==> src/rtl/pipe_ctrl_pkg.sv <==
// ----------------------------------------------------------------------------
// pipe_ctrl_pkg
// Shared definitions for the pipeline execution sequencer:
//   - 3-bit FSM state encodings (plain localparams so legacy code can reuse them)
//   - debug front-end command codes
//   - default HALT instruction word
//   - helper deciding which states accept a command
// ----------------------------------------------------------------------------
package pipe_ctrl_pkg;

    typedef logic [2:0] state_t;

    localparam logic [2:0] ST_IDLE   = 3'd0;
    localparam logic [2:0] ST_RUN    = 3'd1;
    localparam logic [2:0] ST_STEP   = 3'd2;
    localparam logic [2:0] ST_DRAIN  = 3'd3;
    localparam logic [2:0] ST_HALTED = 3'd4;
    localparam logic [2:0] ST_FLUSH  = 3'd5;

    localparam logic [1:0] CMD_RUN   = 2'b00;
    localparam logic [1:0] CMD_STEP  = 2'b01;
    localparam logic [1:0] CMD_STOP  = 2'b10;
    localparam logic [1:0] CMD_CLEAR = 2'b11;

    localparam logic [31:0] DEFAULT_HALT_OPCODE = 32'hFFFF_FFFF;

    // Commands are only taken in the "stable" states; STEP, DRAIN and FLUSH
    // are short fixed sequences that must run to completion.
    function automatic logic state_accepts_cmd(input state_t s);
        return (s == ST_IDLE) || (s == ST_RUN) || (s == ST_HALTED);
    endfunction

endpackage

==> src/rtl/pipeline_exec_ctrl_if.sv <==
// ----------------------------------------------------------------------------
// pipeline_exec_ctrl_if
// Bundles the command handshake, fetch-stage observation and pipeline control
// signals of the execution sequencer.
//   master : debug front end / pipeline side (drives cmd, instruction_IF, pc_IF)
//   slave  : the sequencer (drives cmd_ready, pipe_en, pc_hold, fetch_bubble,
//            pipe_flush, busy, halted, done_pulse, cycle_count)
// Optional macro PIPE_CTRL_BREAKPOINT_EN adds bp_valid, bp_pc (to the
// sequencer) and bp_hit (from the sequencer).
// ----------------------------------------------------------------------------
interface pipeline_exec_ctrl_if #(
    parameter int CNT_W = 32
);
    logic             cmd_valid;
    logic [1:0]       cmd;
    logic             cmd_ready;
    logic [31:0]      instruction_IF;
    logic [31:0]      pc_IF;
    logic             pipe_en;
    logic             pc_hold;
    logic             fetch_bubble;
    logic             pipe_flush;
    logic             busy;
    logic             halted;
    logic             done_pulse;
    logic [CNT_W-1:0] cycle_count;
`ifdef PIPE_CTRL_BREAKPOINT_EN
    logic             bp_valid;
    logic [31:0]      bp_pc;
    logic             bp_hit;
`endif

    modport master (
`ifdef PIPE_CTRL_BREAKPOINT_EN
        output bp_valid, bp_pc,
        input  bp_hit,
`endif
        output cmd_valid, cmd, instruction_IF, pc_IF,
        input  cmd_ready, pipe_en, pc_hold, fetch_bubble, pipe_flush,
        input  busy, halted, done_pulse, cycle_count
    );

    modport slave (
`ifdef PIPE_CTRL_BREAKPOINT_EN
        input  bp_valid, bp_pc,
        output bp_hit,
`endif
        input  cmd_valid, cmd, instruction_IF, pc_IF,
        output cmd_ready, pipe_en, pc_hold, fetch_bubble, pipe_flush,
        output busy, halted, done_pulse, cycle_count
    );
endinterface

==> src/rtl/sat_counter.sv <==
// ----------------------------------------------------------------------------
// sat_counter
// Width-parameterised up-counter that sticks at all-ones.
//   clk   : clock, rising edge
//   reset : asynchronous active-low reset (count -> 0)
//   clr   : synchronous clear, wins over en
//   en    : count this cycle
//   count : current value
// ----------------------------------------------------------------------------
module sat_counter #(
    parameter int WIDTH = 32
) (
    input  logic             clk,
    input  logic             reset,
    input  logic             clr,
    input  logic             en,
    output logic [WIDTH-1:0] count
);
    logic [WIDTH-1:0] count_reg;

    always_ff @(posedge clk or negedge reset) begin
        if (!reset) begin
            count_reg <= '0;
        end else if (clr) begin
            count_reg <= '0;
        end else if (en && (count_reg != {WIDTH{1'b1}})) begin
            count_reg <= count_reg + WIDTH'(1);
        end
    end

    assign count = count_reg;
endmodule

==> src/rtl/pipeline_exec_ctrl.sv <==
// ----------------------------------------------------------------------------
// pipeline_exec_ctrl
// Execution sequencer for a 5-stage IF/ID/EX/MEM/WB pipeline. Gates pipeline
// advance (pipe_en), handles RUN / STEP / STOP / CLEAR commands, detects the
// HALT word in IF, drains the in-flight instructions with bubbles, parks in
// HALTED and counts enabled cycles.
//   clk    : system clock, rising edge
//   reset  : asynchronous active-low reset
//   bus    : pipeline_exec_ctrl_if.slave (command handshake, IF observation,
//            pipe_en / pc_hold / fetch_bubble / pipe_flush, status, counter)
// Parameters: CNT_W (counter width), HALT_OPCODE, DRAIN_CYCLES (>= 1).
// Optional macro PIPE_CTRL_BREAKPOINT_EN: PC breakpoint in RUN with sticky
// bp_hit; without it pc_IF is ignored.
// ----------------------------------------------------------------------------
module pipeline_exec_ctrl
    import pipe_ctrl_pkg::*;
#(
    parameter int          CNT_W        = 32,
    parameter logic [31:0] HALT_OPCODE  = DEFAULT_HALT_OPCODE,
    parameter int          DRAIN_CYCLES = 4
) (
    input  logic                clk,
    input  logic                reset,
    pipeline_exec_ctrl_if.slave bus
);
    localparam int DRAIN_W = (DRAIN_CYCLES > 1) ? $clog2(DRAIN_CYCLES) : 1;
    localparam logic [DRAIN_W-1:0] DRAIN_LOAD = DRAIN_W'(DRAIN_CYCLES - 1);

    state_t             state_reg;
    state_t             state_next;
    logic [DRAIN_W-1:0] drain_cnt_reg;
    logic [DRAIN_W-1:0] drain_cnt_next;
    logic               done_pulse_reg;

    logic cmd_ready_int;
    logic cmd_accept;
    logic run_like;
    logic bp_stop;
    logic halt_hit;
    logic pipe_en_int;
    logic [CNT_W-1:0] count_int;

    assign cmd_ready_int = state_accepts_cmd(state_reg);
    assign cmd_accept    = bus.cmd_valid && cmd_ready_int;
    assign run_like      = (state_reg == ST_RUN) || (state_reg == ST_STEP);

`ifdef PIPE_CTRL_BREAKPOINT_EN
    logic bp_hit_reg;
    logic bp_mask_reg;

    // The first enabled cycle after IDLE is masked so a resume executes the
    // instruction that tripped the breakpoint instead of re-stopping on it.
    assign bp_stop = (state_reg == ST_RUN) && bus.bp_valid && !bp_mask_reg &&
                     (bus.pc_IF == bus.bp_pc);

    always_ff @(posedge clk or negedge reset) begin
        if (!reset) begin
            bp_hit_reg  <= 1'b0;
            bp_mask_reg <= 1'b0;
        end else begin
            bp_mask_reg <= (state_reg == ST_IDLE);
            if (bp_stop) begin
                bp_hit_reg <= 1'b1;
            end else if (cmd_accept) begin
                bp_hit_reg <= 1'b0;
            end
        end
    end

    assign bus.bp_hit = bp_hit_reg;
`else
    logic unused_pc_if;
    assign unused_pc_if = ^bus.pc_IF;
    assign bp_stop      = 1'b0;
`endif

    // A breakpoint freezes the cycle entirely, so the HALT compare is only
    // meaningful when the instruction is actually allowed to advance.
    assign halt_hit    = run_like && !bp_stop && (bus.instruction_IF == HALT_OPCODE);
    assign pipe_en_int = (run_like && !bp_stop) || (state_reg == ST_DRAIN);

    always_comb begin
        state_next     = state_reg;
        drain_cnt_next = drain_cnt_reg;
        case (state_reg)
            ST_IDLE: begin
                if (cmd_accept) begin
                    case (bus.cmd)
                        CMD_RUN:   state_next = ST_RUN;
                        CMD_STEP:  state_next = ST_STEP;
                        CMD_CLEAR: state_next = ST_FLUSH;
                        default:   state_next = ST_IDLE;
                    endcase
                end
            end
            ST_RUN: begin
                // HALT outranks STOP/CLEAR in the same cycle; the command is
                // still handshaken (cmd_ready=1) but dropped.
                if (bp_stop) begin
                    state_next = ST_IDLE;
                end else if (halt_hit) begin
                    state_next     = ST_DRAIN;
                    drain_cnt_next = DRAIN_LOAD;
                end else if (cmd_accept && (bus.cmd == CMD_STOP)) begin
                    state_next = ST_IDLE;
                end else if (cmd_accept && (bus.cmd == CMD_CLEAR)) begin
                    state_next = ST_FLUSH;
                end
            end
            ST_STEP: begin
                if (halt_hit) begin
                    state_next     = ST_DRAIN;
                    drain_cnt_next = DRAIN_LOAD;
                end else begin
                    state_next = ST_IDLE;
                end
            end
            ST_DRAIN: begin
                if (drain_cnt_reg == '0) begin
                    state_next = ST_HALTED;
                end else begin
                    drain_cnt_next = drain_cnt_reg - DRAIN_W'(1);
                end
            end
            ST_HALTED: begin
                if (cmd_accept && (bus.cmd == CMD_CLEAR)) begin
                    state_next = ST_FLUSH;
                end
            end
            ST_FLUSH: begin
                state_next = ST_IDLE;
            end
            default: begin
                state_next = ST_IDLE;
            end
        endcase
    end

    always_ff @(posedge clk or negedge reset) begin
        if (!reset) begin
            state_reg      <= ST_IDLE;
            drain_cnt_reg  <= '0;
            done_pulse_reg <= 1'b0;
        end else begin
            state_reg      <= state_next;
            drain_cnt_reg  <= drain_cnt_next;
            done_pulse_reg <= (state_reg == ST_DRAIN) && (state_next == ST_HALTED);
        end
    end

    sat_counter #(
        .WIDTH (CNT_W)
    ) u_cycle_cnt (
        .clk   (clk),
        .reset (reset),
        .clr   (state_reg == ST_FLUSH),
        .en    (pipe_en_int),
        .count (count_int)
    );

    assign bus.cmd_ready    = cmd_ready_int;
    assign bus.pipe_en      = pipe_en_int;
    assign bus.fetch_bubble = halt_hit || (state_reg == ST_DRAIN);
    assign bus.pc_hold      = halt_hit || (state_reg == ST_DRAIN);
    assign bus.pipe_flush   = (state_reg == ST_FLUSH);
    assign bus.busy         = run_like || (state_reg == ST_DRAIN) || (state_reg == ST_FLUSH);
    assign bus.halted       = (state_reg == ST_HALTED);
    assign bus.done_pulse   = done_pulse_reg;
    assign bus.cycle_count  = count_int;
endmodule

==> src/flat_wrapper.sv <==
// flat-port wrapper written by rule: the top's interface ports become plain ports
module pipeline_exec_ctrl_flat import pipe_ctrl_pkg::*;
#(
    parameter int          CNT_W        = 32,
    parameter logic [31:0] HALT_OPCODE  = DEFAULT_HALT_OPCODE,
    parameter int          DRAIN_CYCLES = 4
)
  (clk, reset, bus_cmd_valid, bus_cmd, bus_instruction_IF, bus_pc_IF, bus_cmd_ready, bus_pipe_en, bus_pc_hold, bus_fetch_bubble, bus_pipe_flush, bus_busy, bus_halted, bus_done_pulse, bus_cycle_count);
  pipeline_exec_ctrl_if #(.CNT_W(CNT_W)) bus_i ();
  input  logic clk;
  input  logic reset;
  input wire logic [$bits(bus_i.cmd_valid)-1:0] bus_cmd_valid;
  input wire logic [$bits(bus_i.cmd)-1:0] bus_cmd;
  input wire logic [$bits(bus_i.instruction_IF)-1:0] bus_instruction_IF;
  input wire logic [$bits(bus_i.pc_IF)-1:0] bus_pc_IF;
  output wire logic [$bits(bus_i.cmd_ready)-1:0] bus_cmd_ready;
  output wire logic [$bits(bus_i.pipe_en)-1:0] bus_pipe_en;
  output wire logic [$bits(bus_i.pc_hold)-1:0] bus_pc_hold;
  output wire logic [$bits(bus_i.fetch_bubble)-1:0] bus_fetch_bubble;
  output wire logic [$bits(bus_i.pipe_flush)-1:0] bus_pipe_flush;
  output wire logic [$bits(bus_i.busy)-1:0] bus_busy;
  output wire logic [$bits(bus_i.halted)-1:0] bus_halted;
  output wire logic [$bits(bus_i.done_pulse)-1:0] bus_done_pulse;
  output wire logic [$bits(bus_i.cycle_count)-1:0] bus_cycle_count;
  assign bus_i.cmd_valid = bus_cmd_valid;
  assign bus_i.cmd = bus_cmd;
  assign bus_i.instruction_IF = bus_instruction_IF;
  assign bus_i.pc_IF = bus_pc_IF;
  assign bus_cmd_ready = bus_i.cmd_ready;
  assign bus_pipe_en = bus_i.pipe_en;
  assign bus_pc_hold = bus_i.pc_hold;
  assign bus_fetch_bubble = bus_i.fetch_bubble;
  assign bus_pipe_flush = bus_i.pipe_flush;
  assign bus_busy = bus_i.busy;
  assign bus_halted = bus_i.halted;
  assign bus_done_pulse = bus_i.done_pulse;
  assign bus_cycle_count = bus_i.cycle_count;
  pipeline_exec_ctrl #(.CNT_W(CNT_W), .HALT_OPCODE(HALT_OPCODE), .DRAIN_CYCLES(DRAIN_CYCLES)) u_core (.clk(clk), .reset(reset), .bus(bus_i));
endmodule
==> config.mk <==
export PLATFORM = asap7
export DESIGN_NAME = pipeline_exec_ctrl_flat
export DESIGN_NICKNAME = d
export VERILOG_FILES = /design/src/rtl/pipe_ctrl_pkg.sv /design/src/rtl/pipeline_exec_ctrl_if.sv /design/src/rtl/sat_counter.sv /design/src/rtl/pipeline_exec_ctrl.sv /design/src/flat_wrapper.sv
export SDC_FILE = /design/constraint.sdc
export NUM_CORES = 1
export LEC_CHECK = 0
export ABC_AREA = 1
export BUFFER_PORTS_ARGS = -buffer_cell BUFx2_ASAP7_75t_R
export CAP_MARGIN = 20
export CORE_UTILIZATION = 59
export CORNER = WC
export CTS_BUF_LIST = BUFx16f_ASAP7_75t_R
export CTS_CLUSTER_SIZE = 12
export DETAILED_ROUTE_END_ITERATION = 8
export HOLD_SLACK_MARGIN = 2.0
export PLACE_DENSITY = 0.84
export SLEW_MARGIN = 0
export SYNTH_ARGS = -nofsm -noshare
export SYNTH_HDL_FRONTEND = slang
export SYNTH_HIERARCHICAL = 1
export SYNTH_MINIMUM_KEEP_SIZE = 0
export SYNTH_SLANG_ARGS = --single-unit
==> constraint.sdc <==
# times in ps, capacitances in fF
create_clock -name clk -period 1034 [get_ports clk]
set_clock_uncertainty 20 [all_clocks]
set_input_delay 310.2 -clock clk [delete_from_list [all_inputs] [get_ports clk]]
set_output_delay 310.2 -clock clk [all_outputs]
set_load 1 [all_outputs]
==> impl_metrics.tcl, run 1 <==
set metrics [dict create \
    wl_m2_um 333 \
    num_rows 34 \
    clock_power_share_pct 23.5 \
    htree_levels 2 \
    ys_seq_area_share_pct 27.3 \
    ys_ff_latch 38 \
    grt_pass1_vias 3792 \
    combPwrFrac_pct 50.5 \
    largest_reg_flops 32 \
    routed_wirelength_um 997 \
    die_w_um 11.5 \
    viasPerCell 6.32 \
    hp-class "reg -> reg" \
    cap_violations 0 \
    tightest_slew_ps 264 \
    finalSetupViolCount 0 \
    grt_pass1_wl_um 1690 \
    gp_congestion 0.592 \
    coreArea_um2 86.3 \
    final_layout_size_suffix_gt1_share_pct 23.9 \
    dp_hpwl_um 787 \
    worstPathArrival_ps 541 \
    place_ws_ps 164 \
    diodes 0 \
    final_util_pct 72.0 \
    critPathKind "in -> out" \
    p_leak_nw 668 \
    status "completed" \
    fmax_mhz 1150 \
    wl_m3_um 513 \
    syn-cell-area_um2 52.7 \
    drt_iter0_drc 48 \
    slew_headroom_pct 17.6 \
    ctsResizeCount 0 \
    fp.dieH_um 11.5 \
    worstPathMaxFanout 3 \
    clk_pin_slew_worst_paths_ps 14 \
    min_period_ps 871 \
    p_sw_mw 0.0789 \
    syn_inst 433 \
    seqCellArea_um2 14.4 \
    slew_viol_final 0 \
    cp-end-kind "primary output" \
    drt_first_pass_iters 4 \
    multi_input_area_um2 33.5 \
    crit_required_ps 704 \
    dp_cells 601 \
    cts_hold_buf 0 \
    fp.dieArea_um2 131 \
    setup_tns_ps 0 \
    clkSinkCount 38 \
    drc 0 \
    nets 609 \
    start_util_pct 61.1 \
    power_switching_share_pct 46.4 \
    peakVddDrop_v 0.00174 \
    wl_m4_um 113 \
    yosysUniqueCellTypes 30 \
    detail-route-antenna-nets 0 \
    track_usage_pct 9.55 \
    grt_overflow 0 \
    min_period_over_period_pct 84.2 \
    fin_cells 608 \
    num_vias 3844 \
    pin_count 109 \
    finalHoldViolCount 0 \
    fillers 477 \
    numCtsBuffers 5 \
    p_int_mw 0.0907 \
    wl_per_cell_um 1.64 \
    clk_latency_ps 55 \
    cts_buffer_depth 2 \
    cts_tree "built" \
    synth_area_per_cell_um2 0.122 \
    area_delta_synth_final_pct 17.8 \
    highest_layer "M5" \
    grt_max_degree 39 \
    seqPwrFrac_pct 26.0 \
    cts_setup_buffers 0 \
    start_kind "primary input" \
    power.density_nw_per_um2 2740 \
    yosys_warnings 34 \
    io_buffers 76 \
    rsz0062_at_grt "no" \
    clock-root-buffer "BUFx16f" \
    fin_ws_ps 163 \
]
-- path summary, 6_finish.rpt --
kind / from / to / slack, ps / depth (start not counted)
max: bus_instruction_IF[14] / bus_fetch_bubble / 163 / 7
min: u_core/u_cycle_cnt/count[3] / u_core/u_cycle_cnt/count[3] / 82 / 1
max reg2reg: u_core/state_reg[1] / u_core/u_cycle_cnt/count[26] / 339 / 6
min reg2reg: u_core/u_cycle_cnt/count[3] / u_core/u_cycle_cnt/count[3] / 82 / 1
max in group asynchronous: reset / u_core/state_reg[2] / 650 / 1
min in group asynchronous: reset / u_core/u_cycle_cnt/count[0] / 294 / 1
-- worst max-delay path, cell delays in order --
cell and delay (ps):
BUFx2 25, NAND2x1 20, NOR2x1 20, NAND2x1 45, NOR3x1 43, AO21x1 44
BUFx2 33
-- logic make-up (layout without fill, tap and decap cells) --
logic type / Yosys count / count (layout) / share of synthesized area [%]
simple gates: 230 / 230 / 45.0
buf+inv: 80 / 151 / 9.02
compound gates: 78 / 78 / 16.9
flops: 38 / 38 / 27.3
xor+xnor: 5 / 5 / 1.52
other cells: 2 / 38 / 0.166
-- layer usage --
layer	vias up	GRT usage, %
M7	-	0
M6	0	0
M5	0	2.92
M4	40	4.09
M3	234	20.3
M2	2047	19.2
M1	1523	-
-- layout make-up --
cell class | count | share of cell area (%)
tap | 68 | 3.19
clock buffer | 5 | 2.58
multi-input combinational | 313 | 53.9
tie | 38 | 2.68
sequential | 38 | 23.2
timing repair buffer | 78 | 9.18
clock inverter | 2 | 0.141
inverter | 66 | 5.12
-- per-stage QoR --
step / power [mW] / hold WS [ps] / area, um2
CTS: 0.171 / 82.5 / 62.1
global route: 0.177 / 85.7 / 62.1
finish: 0.170 / 82.0 / 62.1
floorplan: 0.121 / 75.5 / 54.3
global placement: 0.130 / 80.7 / 60.4
detailed placement: 0.131 / 82.3 / 60.4
-- placed cells by master, fill, tap and decap left out, types with 6 or more instances in the layout --
cell,instances
AND2x2,10
AND3x1,6
AOI21x1,14
BUFx2,77
DFFASRHQNx1,38
INVx1,61
NAND2x1,84
NAND2x2,7
NAND3x1,33
NOR2x1,69
OA21x2,7
OAI21x1,51
OR3x1,9
TIEHIx1,38
-- cells in the mapped netlist --
cell	instances	share of area (%)
AND2x2	10	1.7
AND3x1	6	1.0
AND3x2	1	0.19
AND4x1	1	0.19
AO21x1	4	0.66
AO21x2	1	0.19
AOI211x1	1	0.33
AOI21x1	14	3.1
BUFx12f	3	1.5
BUFx2	10	1.4
BUFx3	1	0.17
DFFASRHQNx1	38	27
INVx1	60	5.0
INVx2	1	0.11
INVx3	2	0.28
INVx4	2	0.33
INVx8	1	0.28
NAND2x1	84	14
NAND2x2	7	1.9
NAND3x1	33	10
NOR2x1	69	11
NOR2x2	4	1.1
NOR3x1	2	0.61
NOR3x2	2	1.1
OA21x2	7	1.4
OAI21x1	51	11
OR2x2	2	0.33
OR3x1	9	1.5
TIEHIx1	2	0.17
XOR2x2	5	1.5
-- power by group through the flow --
stage / registers (mW) / logic, mW / clock network, mW
after detailed placement: 0.0446 / 0.0863 / 0
after global placement: 0.0444 / 0.0851 / 0
final: 0.0443 / 0.0859 / 0.0400
after floorplan: 0.0421 / 0.0785 / 0
after CTS: 0.0442 / 0.0864 / 0.0401
after global routing: 0.0450 / 0.0905 / 0.0412
Note: power is estimated with default switching activity, not from simulation.
==> inputs of run 2 (changes only) <==
Settings changed: CORE_UTILIZATION 59 to 50, PLACE_DENSITY 0.84 to 0.76.
Clock period 1034 ps to 750 ps, I/O delays scaled along.
==> run 2 against run 1 <==
  * Sequential power is 38% higher
  * Cell count up 1.3%
  * Setup slack lost 110 ps
  * Global-route usage shrank 0.78 points
  * Count of clock-buffer cells in the layout unchanged
  * Register-to-register slack lost 190 ps
  * Final area is 0.77% higher
  * Wire length up 3.1%
  * Clock power is 46% higher
  * Critical path type unchanged
  * Core utilization is 11 points lower
  * First-iteration DRC count is 44% higher
==> impl_metrics.tcl, run 2 (synthesis results as in run 1) <==
set metrics [dict create \
    drc 0 \
    cts_buffer_depth 2 \
    clk_latency_ps 56 \
    hp-class "reg -> reg" \
    worstPathArrival_ps 453 \
    io_buffers 76 \
    ctsResizeCount 0 \
    clock-root-buffer "BUFx16f" \
    drt_iter0_drc 69 \
    crit_start "bus_instruction_IF[1]" \
    die_w_um 12.3 \
    worstPathMaxFanout 3 \
    gp_congestion 0.576 \
    htree_levels 2 \
    final_layout_size_suffix_gt1_share_pct 24.5 \
    final_util_pct 61.4 \
    clkSinkCount 38 \
    fp.dieH_um 12.3 \
    power.density_nw_per_um2 3810 \
    start_kind "primary input" \
    cts_hold_buf 0 \
    cts_setup_buffers 0 \
    fp.dieArea_um2 151 \
    wl_m3_um 512 \
    area_delta_synth_final_pct 18.7 \
    crit_required_ps 505 \
    wl_m2_um 383 \
    peakVddDrop_v 0.00255 \
    cap_violations 0 \
    finalSetupViolCount 0 \
    start_util_pct 51.7 \
    min_period_ps 698 \
    final_common_cell "NAND2x1" \
    grt_pass1_wl_um 1720 \
    r2r_start "u_core/state_reg[1]" \
    wl_per_cell_um 1.67 \
    status "completed" \
    wl_m4_um 96 \
    largest_reg_flops 32 \
    diodes 0 \
    dp_hpwl_um 823 \
    track_usage_pct 8.77 \
    pin_count 109 \
    finalHoldViolCount 0 \
    layout_common_cells "84 x NAND2x1, 77 x BUFx2, 69 x NOR2x1" \
    fmax_mhz 1430 \
    whs_ps 82.2 \
    slew_viol_final 0 \
    nets 610 \
    slew_headroom_pct 41.1 \
    tightest_slew_ps 189 \
    grt_overflow 0 \
    critPathKind "in -> out" \
    numCtsBuffers 5 \
    p_leak_nw 674 \
    num_rows 37 \
    drt_first_pass_iters 3 \
    cts_tree "built" \
    coreArea_um2 102 \
    worstHoldStart "u_core/u_cycle_cnt/count[5]" \
    detail-route-antenna-nets 0 \
    viasPerCell 6.17 \
    min_period_over_period_pct 93.1 \
    grt_max_degree 41 \
    grt_pass1_vias 3830 \
    routed_wirelength_um 1030 \
    clk_pin_slew_worst_paths_ps 16 \
    cp-end-kind "primary output" \
    num_vias 3802 \
    rsz0062_at_grt "no" \
    setup_tns_ps 0 \
    fin_total_pwr_mw 0.238 \
]
[run 2: worst paths after layout]
| kind | to | slack [ps] | cells after the start |
|---|---|---|---|
| setup / recovery | bus_fetch_bubble | 52 | 7 |
| hold / removal | u_core/u_cycle_cnt/count[5] | 82 | 1 |
| setup reg to reg | u_core/u_cycle_cnt/count[25] | 144 | 6 |
| hold reg to reg | u_core/u_cycle_cnt/count[5] | 82 | 1 |
| max in group asynchronous | u_core/state_reg[0] | 395 | 2 |
| min in group asynchronous | u_core/u_cycle_cnt/count[24] | 183 | 1 |
[run 2: cell type report]
| class | instances | area [um2] |
|---|---|---|
| fillers | 604 | 39.4 |
| multi-input cells | 313 | 33.5 |
| flip-flops and latches | 38 | 14.4 |
| repair buffers | 79 | 5.85 |
| inverters | 66 | 3.18 |
| well taps | 74 | 2.16 |
| tie cells | 38 | 1.66 |
| clock buffers | 5 | 1.60 |
| clock inverters | 3 | 0.248 |
[run 2: report_power, final]
part           total (mW)  internal (mW)  switching [mW]
Clock              0.0586         0.0375          0.0211
Combinational       0.118         0.0431          0.0748
Sequential         0.0612         0.0458          0.0153
[run 2: worst max-delay path: stages]
cell and delay (ps):
BUFx2 24, NAND2x1 19, NOR2x1 19, NAND2x1 44
NOR3x1 44, AO21x1 44, BUFx2 33
[run 2: metal layers]
metal	GRT usage [%]	part of all wire [%]
M7	0	0
M6	0	0
M5	2.78	3.4
M4	3.51	9.3
M3	18.1	50
M2	18.5	37
[run 2: stage by stage]
step | instance area, um2 | worst slack (ps) | std cells
2_1_floorplan | 54.3 | 83.6 | 469
3_3_place_gp | 60.7 | 51.8 | 608
3_5_place_dp | 60.7 | 51.7 | 608
4_1_cts | 62.6 | 51.2 | 616
5_1_grt | 62.6 | 39.2 | 616
6_report | 62.6 | 52.1 | 616
==> inputs of run 3 (changes only) <==
Settings changed: CORE_UTILIZATION 50 to 55, PLACE_DENSITY 0.76 to 0.79.
Clock period 750 ps to 723 ps, I/O delays scaled along.
==> run 3 against run 2 <==
  * First-iteration DRC count down 38%
  * Sequential cell count unchanged
  * Non-clock buffer count down 1
  * Register-to-register slack better by 5 ps
  * Sequential power up 3.3%
  * Via count down 0.34%
  * Wire length down 1.3%
  * Die area down 7.6%
  * Core utilization up 6.5 points
  * Worst hold slack worse by 1.0 ps
  * Critical path depth unchanged
  * Critical path type unchanged
  * Critical endpoint is now bus_pc_hold
  * Largest power group unchanged
==> impl_metrics.tcl, run 3 (synthesis results as in run 1) <==
set metrics [dict create \
    routed_wirelength_um 1020 \
    fp.dieH_um 11.8 \
    grt_pass1_wl_um 1680 \
    viasPerCell 6.20 \
    min_period_over_period_pct 94.7 \
    cp_slowest_cell "AO21x1" \
    gp_congestion 0.575 \
    dp_cells 603 \
    power.density_nw_per_um2 3950 \
    cp-end-kind "primary output" \
    grt_overflow 0 \
    crit_required_ps 486 \
    start_kind "primary input" \
    clock-root-buffer "BUFx16f" \
    fillers 545 \
    cts_tree "built" \
    r2r_start "u_core/state_reg[1]" \
    clkSinkCount 38 \
    largest_reg_flops 32 \
    worstHoldStart "u_core/u_cycle_cnt/count[6]" \
    r2r_setup_slack_ps 149 \
    detail-route-antenna-nets 0 \
    dp_hpwl_um 800 \
    grt_pass1_vias 3756 \
    setup_tns_ps 0 \
    drc 0 \
    peakVddDrop_v 0.00201 \
    cts_hold_buf 0 \
    hp-class "reg -> reg" \
    cts_setup_buffers 0 \
    worstPathArrival_ps 448 \
    finalSetupViolCount 0 \
    start_util_pct 57.4 \
    slew_viol_final 0 \
    fmax_mhz 1460 \
    rsz0062_at_grt "no" \
    ctsResizeCount 0 \
    nets 609 \
    drt_first_pass_iters 3 \
    cap_violations 0 \
    final_layout_size_suffix_gt1_share_pct 24.2 \
    min_period_ps 685 \
    coreArea_um2 91.9 \
    worstPathMaxFanout 3 \
    num_rows 35 \
    area_delta_synth_final_pct 18.2 \
    fin_cells 611 \
    fp.dieArea_um2 139 \
    io_buffers 76 \
    holdPathEnd "u_core/u_cycle_cnt/count[6]" \
    layout_common_cells "84 x NAND2x1, 76 x BUFx2, 69 x NOR2x1" \
    numCtsBuffers 5 \
    die_w_um 11.8 \
    htree_levels 2 \
    clk_pin_slew_worst_paths_ps 15 \
    path_cells "BUFx2 -> NAND2x1 -> NOR2x1 -> NAND2x1 -> NOR3x1 -> AO21x1 -> BUFx2" \
    slowest_delay_ps 45 \
    place_ws_ps 36.5 \
    track_usage_pct 9.21 \
    pin_count 109 \
    finalHoldViolCount 0 \
    p_leak_nw 672 \
    cts_buffer_depth 2 \
    status "completed" \
    slew_headroom_pct 15.9 \
    reg2regPathDepth 6 \
    fin_ws_ps 38.1 \
    grt_max_degree 50 \
    r2r_end "u_core/u_cycle_cnt/count[29]" \
    num_vias 3789 \
    diodes 0 \
    tightest_slew_ps 269 \
    final_common_cell "NAND2x1" \
    wl_per_cell_um 1.66 \
    fin_total_pwr_mw 0.246 \
    critPathKind "in -> out" \
    min_path_cells 1 \
    clk_latency_ps 56 \
    drt_iter0_drc 43 \
]
run 3: worst max-delay path by stage:
stage,start,endpoint,cells after the start
after global routing,bus_instruction_IF[5],bus_pc_hold,7
after global placement,bus_instruction_IF[1],bus_fetch_bubble,7
after detailed placement,bus_instruction_IF[1],bus_pc_hold,7
final,bus_instruction_IF[1],bus_pc_hold,7
after CTS,bus_instruction_IF[1],bus_pc_hold,7
after floorplan,bus_instruction_IF[1],bus_pc_hold,6
run 3: cell type report:
class | count | area, um2 | share of cell area (%)
Tie cell | 38 | 1.66 | 2.67
Inverter | 66 | 3.18 | 5.10
Clock buffer | 5 | 1.60 | 2.57
Tap cell | 70 | 2.04 | 3.27
Multi-Input combinational cell | 313 | 33.5 | 53.7
Timing Repair Buffer | 78 | 5.80 | 9.31
Clock inverter | 3 | 0.160 | 0.257
Sequential cell | 38 | 14.4 | 23.1
run 3: layer usage:
metal  up-vias  routed length, um  global-route usage [%]
M2        2035                361                    19.1
M7           -                  0                       0
M4          34                111                    4.13
M5           0                 26                    1.96
M3         196                515                    19.7
M1        1524                  -                       -
M6           0                  0                       0
run 3: metrics by stage:
step | utilization, % | cell area [um2] | hold slack [ps]
after floorplan | - | 54.3 | 75.5
after CTS | 67.9 | 62.3 | 82.5
after detailed placement | 65.9 | 60.6 | 82.3
final | 67.9 | 62.3 | 81.2
after global routing | 67.9 | 62.3 | 86.7
after global placement | 65.9 | 60.6 | 79.5
run 3: power breakdown:
group	internal [mW]	switching (mW)
clock	0.0380	0.0206
combinational	0.0454	0.0782
sequential	0.0475	0.0156
total	0.131	0.114
run 3: critical path: cells and delay by family:
family	cells	cell delay (ps)
AO/OA/AOI/OAI	1	45
buffers and inverters	2	58
AND/OR/NAND/NOR	4	127
